$ cat src/rtl/conv1x1_ctrl.sv
// Sequencer for a 1x1 convolution layer: walks pixels (outer) and output channels (inner),
// one PE operation at a time. Optional macro CONV1X1_CTRL_PERF_CNT_EN adds a busy-cycle counter.
module conv1x1_ctrl #(
  parameter int IN_CHANNEL = 4,
  parameter int PIX_W      = 16,
  parameter int OC_W       = 8
) (
  input  logic                  clk,
  input  logic                  rst_n,
  input  logic                  start,
  input  logic [PIX_W-1:0]      num_pixels,
  input  logic [OC_W-1:0]       num_oc,
  output logic                  busy,
  output logic                  done,
  output logic                  fm_rd_en,
  output logic [PIX_W-1:0]      fm_addr,
  output logic                  w_rd_en,
  output logic [OC_W-1:0]       w_addr,
  output logic                  pe_input_ready,
  input  logic                  pe_output_valid,
  input  logic [7:0]            pe_output_data,
  output logic                  out_wr_en,
  output logic [PIX_W+OC_W-1:0] out_addr,
  output logic [7:0]            out_data
`ifdef CONV1X1_CTRL_PERF_CNT_EN
  ,
  output logic [31:0]           cycle_cnt
`endif
);

  typedef enum logic [2:0] {
    S_IDLE, S_FETCH, S_ISSUE, S_WAIT, S_WRITE, S_DONE
  } state_t;

  localparam logic [PIX_W-1:0] PIX_ONE = 1;
  localparam logic [OC_W-1:0]  OC_ONE  = 1;

  // IN_CHANNEL sizes the PE operand path, which is routed outside this block.
  generate
    if (IN_CHANNEL < 1) begin : g_cfg_chk
      $error("conv1x1_ctrl: IN_CHANNEL must be at least 1");
    end
  endgenerate

  state_t            state, state_nxt;
  logic [PIX_W-1:0]  np_r, p;
  logic [OC_W-1:0]   noc_r, o;
  logic              last_oc, last_pix, start_acc;

  assign start_acc = (state == S_IDLE) && start;
  assign last_oc   = (o == noc_r - OC_ONE);
  assign last_pix  = (p == np_r - PIX_ONE);
  assign fm_addr   = p;
  assign w_addr    = o;

  always_ff @(posedge clk or negedge rst_n) begin
    if (!rst_n) state <= S_IDLE;
    else        state <= state_nxt;
  end

  always_comb begin
    state_nxt = state;
    case (state)
      S_IDLE:  if (start)
                 state_nxt = (num_pixels == '0 || num_oc == '0) ? S_DONE : S_FETCH;
      S_FETCH: state_nxt = S_ISSUE;
      S_ISSUE: state_nxt = S_WAIT;
      S_WAIT:  if (pe_output_valid) state_nxt = S_WRITE;
      S_WRITE: state_nxt = (last_oc && last_pix) ? S_DONE : S_FETCH;
      S_DONE:  state_nxt = S_IDLE;
      default: state_nxt = S_IDLE;
    endcase
  end

  always_comb begin
    busy           = 1'b0;
    done           = 1'b0;
    fm_rd_en       = 1'b0;
    w_rd_en        = 1'b0;
    pe_input_ready = 1'b0;
    out_wr_en      = 1'b0;
    case (state)
      S_FETCH: begin busy = 1'b1; fm_rd_en = 1'b1; w_rd_en = 1'b1; end
      S_ISSUE: begin busy = 1'b1; pe_input_ready = 1'b1; end
      S_WAIT:  busy = 1'b1;
      S_WRITE: begin busy = 1'b1; out_wr_en = 1'b1; end
      S_DONE:  done = 1'b1;
      default: ;
    endcase
  end

  // out_addr tracks p*num_oc+o by increment alone; it is one bit per factor wide so it never wraps.
  always_ff @(posedge clk or negedge rst_n) begin
    if (!rst_n) begin
      np_r     <= '0;
      noc_r    <= '0;
      p        <= '0;
      o        <= '0;
      out_addr <= '0;
      out_data <= '0;
    end else begin
      if (start_acc) begin
        np_r     <= num_pixels;
        noc_r    <= num_oc;
        p        <= '0;
        o        <= '0;
        out_addr <= '0;
      end
      if (state == S_WAIT && pe_output_valid)
        out_data <= pe_output_data;
      if (state == S_WRITE) begin
        out_addr <= out_addr + 1'b1;
        if (!last_oc) begin
          o <= o + OC_ONE;
        end else begin
          o <= '0;
          if (!last_pix) p <= p + PIX_ONE;
        end
      end
    end
  end

`ifdef CONV1X1_CTRL_PERF_CNT_EN
  always_ff @(posedge clk or negedge rst_n) begin
    if (!rst_n)                        cycle_cnt <= '0;
    else if (start_acc)                cycle_cnt <= '0;
    else if (busy && cycle_cnt != '1)  cycle_cnt <= cycle_cnt + 32'd1;
  end
`endif

endmodule

$ cat config.mk
export PLATFORM = asap7
export DESIGN_NAME = conv1x1_ctrl
export DESIGN_NICKNAME = d
export VERILOG_FILES = /design/src/rtl/conv1x1_ctrl.sv
export SDC_FILE = /design/constraint.sdc
export NUM_CORES = 1
export LEC_CHECK = 0
export BUFFER_PORTS_ARGS = -buffer_cell BUFx3_ASAP7_75t_R
export CAP_MARGIN = 20
export CELL_PAD_IN_SITES_DETAIL_PLACEMENT = 1
export CELL_PAD_IN_SITES_GLOBAL_PLACEMENT = 1
export CORE_ASPECT_RATIO = 0.7
export CORE_MARGIN = 1
export CORE_UTILIZATION = 50
export CORNER = TC
export CTS_BUF_LIST = BUFx2_ASAP7_75t_R BUFx4_ASAP7_75t_R BUFx8_ASAP7_75t_R
export DETAILED_ROUTE_END_ITERATION = 6
export HOLD_SLACK_MARGIN = 2.0
export PLACE_DENSITY_LB_ADDON = 0.05
export SLEW_MARGIN = 20
export SYNTH_ARGS = -nofsm -noshare
export SYNTH_HDL_FRONTEND = slang
export SYNTH_SLANG_ARGS = --single-unit
$ cat constraint.sdc
# times in ps, capacitances in fF
create_clock -name clk -period 747 [get_ports clk]
set_input_delay 224.1 -clock clk [delete_from_list [all_inputs] [get_ports clk]]
set_output_delay 224.1 -clock clk [all_outputs]
set_load 10 [all_outputs]
==> impl_metrics.toml, run 1 <==
[run_status]
status = "completed"

[setup_path]
crit_path_start_kind = "flop"
crit_required_ps = 523
crit_fanout = 10
worst-r2r-cell-count = 7
cp.arrival_ps = 334
end_kind = "output port"
criticalPathCategory = "flop to output port"

[clock_network]
htreeDepth = 3
cts.sinks = 83
clockBufferDepth = 2
worstSkewPairLatency_ps = 67
cts_buffers = 9
clk_pin_slew_ps = 27
clockRootBuffer = "BUFx4"
ctsHoldBuffers = 0
cts_tree = "built"
cts_resized = 0
post-cts-setup-buffers = 0

[pwr]
total_power_w = 0.000556
p_per_area_nw_per_um2 = 6190
power.leakage_nw = 70.8
peakVddDrop_v = 0.00168

[place]
placed_cells = 792
place_congestion = 0.567
dp_slack_ps = 242
hpwl_mm = 1.33
io_buffers = 97

[routing]
vias_per_cell = 7.21
drt_first_iter_violations = 172
drtPass1Iterations = 4
final_antenna_net_count = 0
routedWlPerCell_um = 2.14
drc_errors = 0
vias = 5827
routed_wl_mm = 1.73

[logic_synthesis]
seq_area_frac_synth_pct = 42.0
syn-instance-count = 558
avgSynthCellArea_um2 = 0.134
synthTopCellsByCount = "DFFASRHQNx1, INVx1, AO21x1"
yosys.area.top_type_share_pct = 42.0
async_flop_share_pct = 100
mappedNetlistArea_um2 = 74.9
synth.most_common_cell = "DFFASRHQNx1"
synthFlopType = "DFFASRHQNx1"
yosys-top-cells-area = "DFFASRHQNx1, AO21x1, INVx1"
yosys_warnings = 1
synth_top_cell_by_area = "DFFASRHQNx1"
ys_types = 35
synth-seq-cells = 83

[finish]
stdcell_count = 808
nets = 765
syn_to_final_growth_pct = 19.8
drive_gt1_share_pct = 32.0
n_antenna_cell = 0

[floorplan]
die_area_um2 = 203
die_y_um = 12.2
io_pins = 98
rows = 37
die_x_um = 16.6
start_util_pct = 51.4
core_um2 = 146

[min_path]
min_path_type = "flop to flop"
hold_path_depth = 1

[run]
maxCapViolations = 0

[sta]
slew_viol_final = 0
timing.setup.tns_ps = 0
worst_slack_ps = 189
fmax_ghz = 1.79
slew_headroom_pct = 30.6
min_period_ps = 558
worst_slew_pin_slew_ps = 222
skew_ps = 5.43
rsz0062_at_grt = "false"
setup_viol = 0
finalCritPeriodShare_pct = 74.7
hold_viol = 0

[global_routing]
grt_pass1_wl_mm = 2.79
grt_overflow = 0
grt_max_degree = 35
grt_use_total_pct = 10.6
grt_pass1_vias = 5643
[cell usage in the layout (no fill, tap or decap), types with 19 or more instances in the layout]
master,instances
AND2x2,31
OA21x2,19
OR3x1,20
TIEHIx1,83
AND3x1,36
BUFx3,98
INVx1,82
NAND2x1,22
DFFASRHQNx1,83
OA211x2,19
NOR2x1,40
AO21x1,66
[worst max-delay path, cell delays in order, from the launching register on]
cell         delay [ps]
DFFASRHQNx1          86
NAND2x1              52
OR2x2                47
INVx1                39
BUFx3                43
[report_power, final]
part           switching (W)  leakage [nW]   total, W  internal, W
combinational       0.000157          56.2   0.000291     0.000134
sequential         0.0000463          12.9   0.000188     0.000142
clock              0.0000460          1.71  0.0000756    0.0000296
total               0.000249          70.8   0.000556     0.000306
[path summary, 6_finish.rpt]
check,startpoint,slack (ps),end
worst max-delay path,state[1],189,out_wr_en
max in group asynchronous,rst_n,513,fm_addr[14]
worst max register to register,np_r[1],268,fm_addr[14]
worst min-delay path,w_addr[6],63,w_addr[6]
min in group asynchronous,rst_n,157,out_addr[11]
worst min register to register,w_addr[6],63,w_addr[6]
[cells by family after synthesis]
group           after synthesis  synth area share (%)
buf+inv                     104                  6.95
other cells                   1                0.0584
simple gates                207                  26.0
compound gates              132                  18.3
xor+xnor                     30                  6.43
fa+ha+maj                     1                 0.175
flops                        83                  42.0
[layer usage]
| layer | wire length, um | up-vias | GRT usage, % |
|---|---|---|---|
| M1 | - | 2168 | - |
| M2 | 704 | 3258 | 25.5 |
| M3 | 797 | 339 | 20.1 |
| M4 | 179 | 62 | 4.05 |
| M5 | 45 | 0 | 2.34 |
| M6 | 0 | 0 | 0 |
| M7 | 0 | - | 0 |
[state kept, by name, indices dropped and copies added (netlist names)]
name	count
out_addr	24
fm_addr	16
np_r	16
noc_r	8
out_data	8
w_addr	8
state	3
[metrics by stage]
| step | area (um2) | util [%] | hold WS, ps |
|---|---|---|---|
| after global routing | 89.7 | 61.6 | 66.0 |
| after detailed placement | 88.2 | 60.6 | 64.0 |
| after global placement | 87.6 | 60.1 | 63.3 |
| after floorplan | 78.5 | - | 60.6 |
| final | 89.7 | 61.6 | 62.5 |
| after CTS | 89.7 | 61.6 | 63.1 |
[area by class of cell]
class,count,area [um2]
Clock inverter,5,0.335
Sequential cell,83,31.5
Tie cell,83,3.63
Fill cell,1158,55.9
Clock buffer,11,1.17
Tap cell,74,2.16
Inverter,82,3.59
Multi-Input combinational cell,370,38.2
Timing Repair Buffer,100,9.21
Power figures use the tool's default switching activity.
==> run 2, diff against run 1 <==
- CORE_UTILIZATION: 50 -> 46
- clock period: 747 -> 590 ps (I/O delays scaled with it)
==> impl_metrics.toml, run 2 (same netlist as run 1, synthesis figures left out) <==
[finish]
largest_register_ffs = 24
fillers = 1209
multi_input_area_um2 = 38.2
layout_commonest_cell = "BUFx3"
drive_gt1_share_pct = 32.1
top_register = "out_addr"
syn_to_final_growth_pct = 20.3
nets = 766
regArea_um2 = 31.5
final_cell_area_um2 = 90.0
n_antenna_cell = 0
final_cell_mix = "BUFx3, DFFASRHQNx1, TIEHIx1"

[clock_network]
ctsHoldBuffers = 0
clockBufferDepth = 2
post-cts-setup-buffers = 0
clockRootBuffer = "BUFx4"
cts_buffers = 9
htreeDepth = 3
clk_pin_slew_ps = 26
worstSkewPairLatency_ps = 66
cts.sinks = 83
cts_tree = "built"
cts_resized = 0

[setup_path]
end_kind = "output port"
cp_cell_sequence = "NAND2x1, OR2x2, INVx1, BUFx3"
crit_path_start_kind = "flop"
worst-r2r-cell-count = 7
crit_start = "state[1]"
crit_path_top_delay_cell = "DFFASRHQNx1"
r2r-end = "fm_addr[14]"
slowest_delay_ps = 86
crit_fanout = 10
r2r_start = "np_r[1]"
crit_required_ps = 413
ff2ff_setup_slack_ps = 124
path_delay_family = "simple AND/OR/NAND/NOR gates"
cp.arrival_ps = 334
crit_buf_inv = 2
criticalPathCategory = "flop to output port"

[global_routing]
grt_pass1_wl_mm = 2.78
grt_overflow = 0
grt_max_degree = 77
grt_pass1_vias = 5442
grt_use_total_pct = 9.74

[floorplan]
start_util_pct = 46.9
die_x_um = 17.2
io_pins = 98
rows = 39
die_area_um2 = 219
core_um2 = 160
die_y_um = 12.7

[sta]
holdWs_ps = 63.8
fmax_ghz = 1.96
hold_viol = 0
skew_ps = 5.46
setup_viol = 0
timing.setup.tns_ps = 0
slew_headroom_pct = 33.0
finalCritPeriodShare_pct = 86.6
worst_slack_ps = 79.3
min_period_ps = 511
worst_slew_pin_slew_ps = 215
slew_viol_final = 0
rsz0062_at_grt = "false"

[place]
hpwl_mm = 1.31
place_congestion = 0.580
placed_area_um2 = 87.8
dp_slack_ps = 129
io_buffers = 97

[routing]
routed_wl_mm = 1.75
drc_errors = 0
routedWlPerCell_um = 2.15
vias = 5803
vias_per_cell = 7.14
drt_first_iter_violations = 124
drtPass1Iterations = 4
final_antenna_net_count = 0

[pwr]
peakVddDrop_v = 0.00227
p_per_area_nw_per_um2 = 7850
power.leakage_nw = 71.1
total_power_w = 0.000707

[min_path]
min_path_type = "flop to flop"
hold_path_depth = 1
min-delay-start = "w_addr[6]"
min_to = "w_addr[6]"

[run_status]
status = "completed"

[run]
maxCapViolations = 0
[run 2: cell types whose count changed in the layout (fill, tap and decap cells not counted)]
cell	previous run	this run
BUFx8	1	2
BUFx3	98	99
INVx2	3	1
INVx3	1	2
[run 2: final cells by class]
cell class / count / share of cell area (%)
clock inverters: 4 / 0.324
tie cells: 83 / 4.03
inverters: 82 / 3.98
repair buffers: 101 / 10.3
multi-input cells: 370 / 42.4
flip-flops and latches: 83 / 34.9
clock buffers: 12 / 1.49
well taps: 78 / 2.53
[run 2: where the power goes]
part / total, W / switching, W / internal, W
sequential: 0.000237 / 0.0000569 / 0.000180
combinational: 0.000369 / 0.000199 / 0.000170
clock: 0.000101 / 0.0000584 / 0.0000430
total: 0.000707 / 0.000314 / 0.000393
[run 2: worst max-delay path by stage]
stage / to / slack (ps) / cells past startpoint
floorplan: out_wr_en / 177 / 4
global placement: fm_addr[10] / 142 / 7
detailed placement: fm_addr[10] / 129 / 7
CTS: out_wr_en / 79 / 4
global route: out_wr_en / 63 / 4
finish: out_wr_en / 79 / 4
[run 2: through the flow]
stage | utilization, % | instances
after floorplan | - | 640
after global placement | 54.9 | 795
after detailed placement | 54.9 | 795
after CTS | 56.0 | 811
after global routing | 56.4 | 813
final | 56.4 | 813
[run 2: layer usage]
metal / vias to the layer above / GRT usage, % / wire, um
M7: - / 0 / 0
M2: 3255 / 24.1 / 736
M5: 0 / 2.43 / 42
M6: 0 / 0 / 0
M4: 58 / 3.91 / 172
M1: 2170 / - / -
M3: 320 / 17.7 / 800
==> run 3, diff against run 2 <==
- HOLD_SLACK_MARGIN: 2.0 -> 5.0
- REMOVE_ABC_BUFFERS: unset -> 1
==> impl_metrics.toml, run 3 (same netlist as run 1, synthesis figures left out) <==
[finish]
fillers = 1187
n_antenna_cell = 0
multi_input_area_um2 = 38.2
drive_gt1_share_pct = 31.8
top_register = "out_addr"
layout_commonest_cell = "BUFx3"
nets = 764
final_cell_mix = "BUFx3, DFFASRHQNx1, TIEHIx1"
regArea_um2 = 31.5
syn_to_final_growth_pct = 19.6
largest_register_ffs = 24

[routing]
vias = 5828
drtPass1Iterations = 3
drt_first_iter_violations = 163
vias_per_cell = 7.20
drc_errors = 0
final_antenna_net_count = 0
routed_wl_mm = 1.69
routedWlPerCell_um = 2.09

[pwr]
switchingPower_w = 0.000310
p_per_area_nw_per_um2 = 7900
internal_power_w = 0.000398
total_power_w = 0.000707
p_sw_share_pct = 43.8
p_comb_share_pct = 51.9
peakVddDrop_v = 0.00305
power.share.clock_pct = 14.6
power.leakage_nw = 70.3
power.share.sequential_pct = 33.5

[clock_network]
cts_buffers = 9
ctsHoldBuffers = 0
cts_tree = "built"
clk_pin_slew_ps = 25
cts.sinks = 83
worstSkewPairLatency_ps = 65
htreeDepth = 3
post-cts-setup-buffers = 0
clockBufferDepth = 2
cts_resized = 0
clockRootBuffer = "BUFx4"

[sta]
hold_viol = 0
setup_viol = 0
slew_headroom_pct = 32.8
fmax_ghz = 1.98
skew_ps = 4.72
finalCritPeriodShare_pct = 85.7
timing.setup.tns_ps = 0
min_period_ps = 506
rsz0062_at_grt = "false"
worst_slack_ps = 84.1
slew_viol_final = 0
worst_slew_pin_slew_ps = 215

[global_routing]
grt_overflow = 0
grt_pass1_wl_mm = 2.76
grt_use_total_pct = 9.64
grt_max_degree = 53
grt_pass1_vias = 5631

[place]
hpwl_mm = 1.30
place_congestion = 0.583
io_buffers = 97
dp_slack_ps = 137

[floorplan]
start_util_pct = 46.9
die_area_um2 = 219
die_x_um = 17.2
core_um2 = 160
die_y_um = 12.7
rows = 39
io_pins = 98

[setup_path]
crit_fanout = 10
crit_start = "state[1]"
crit_path_start_kind = "flop"
crit_path_top_delay_cell = "DFFASRHQNx1"
cp.arrival_ps = 329
path_delay_family = "simple AND/OR/NAND/NOR gates"
end_kind = "output port"
criticalPathCategory = "flop to output port"
slowest_delay_ps = 86
r2r_start = "np_r[1]"
cp_cell_sequence = "NAND2x1, OR2x2, INVx1, BUFx3"
crit_buf_inv = 2
crit_required_ps = 413

[run]
maxCapViolations = 0

[run_status]
status = "completed"

[min_path]
min-delay-start = "w_addr[6]"
min_path_type = "flop to flop"
run 3: metrics by stage:
stage | utilization [%] | std cells | area [um2] | hold WS [ps]
finish | 56.0 | 810 | 89.5 | 64.9
global route | 56.0 | 810 | 89.5 | 69.0
CTS | 56.0 | 810 | 89.5 | 65.8
detailed placement | 55.0 | 795 | 87.8 | 66.7
global placement | 55.0 | 795 | 87.8 | 62.9
floorplan | - | 618 | 76.8 | 60.6
run 3: power groups by stage:
stage | combinational, W | clock, W | sequential [W]
3_3_place_gp | 0.000363 | 0 | 0.000239
2_1_floorplan | 0.000307 | 0 | 0.000232
6_report | 0.000367 | 0.000103 | 0.000237
3_5_place_dp | 0.000366 | 0 | 0.000241
5_1_grt | 0.000383 | 0.000111 | 0.000242
4_1_cts | 0.000367 | 0.000106 | 0.000237
run 3: area by class of cell:
class | count | area share [%]
Tie cell | 83 | 4.06
Inverter | 82 | 4.01
Clock buffer | 14 | 1.78
Tap cell | 78 | 2.54
Multi-Input combinational cell | 370 | 42.6
Clock inverter | 1 | 0.0977
Timing Repair Buffer | 99 | 9.74
Sequential cell | 83 | 35.2
run 3: path summary, 6_finish.rpt:
path | to | slack [ps] | cells after the start
worst max-delay path | out_wr_en | 84 | 4
worst min-delay path | w_addr[6] | 65 | 1
worst max register to register | fm_addr[14] | 135 | 7
worst min register to register | w_addr[6] | 65 | 1
max in group asynchronous | fm_addr[1] | 375 | 2
min in group asynchronous | noc_r[6] | 117 | 1
run 3: routing by layer:
| metal | wire length (um) | GRT usage [%] | part of all wire, % | vias up |
|---|---|---|---|---|
| M3 | 819 | 18.8 | 48 | 297 |
| M5 | 59 | 2.87 | 3.5 | 0 |
| M6 | 0 | 0 | 0 | 0 |
| M4 | 121 | 2.83 | 7.2 | 73 |
| M2 | 691 | 22.9 | 41 | 3293 |
| M1 | - | - | - | 2165 |
| M7 | 0 | 0 | 0 | - |
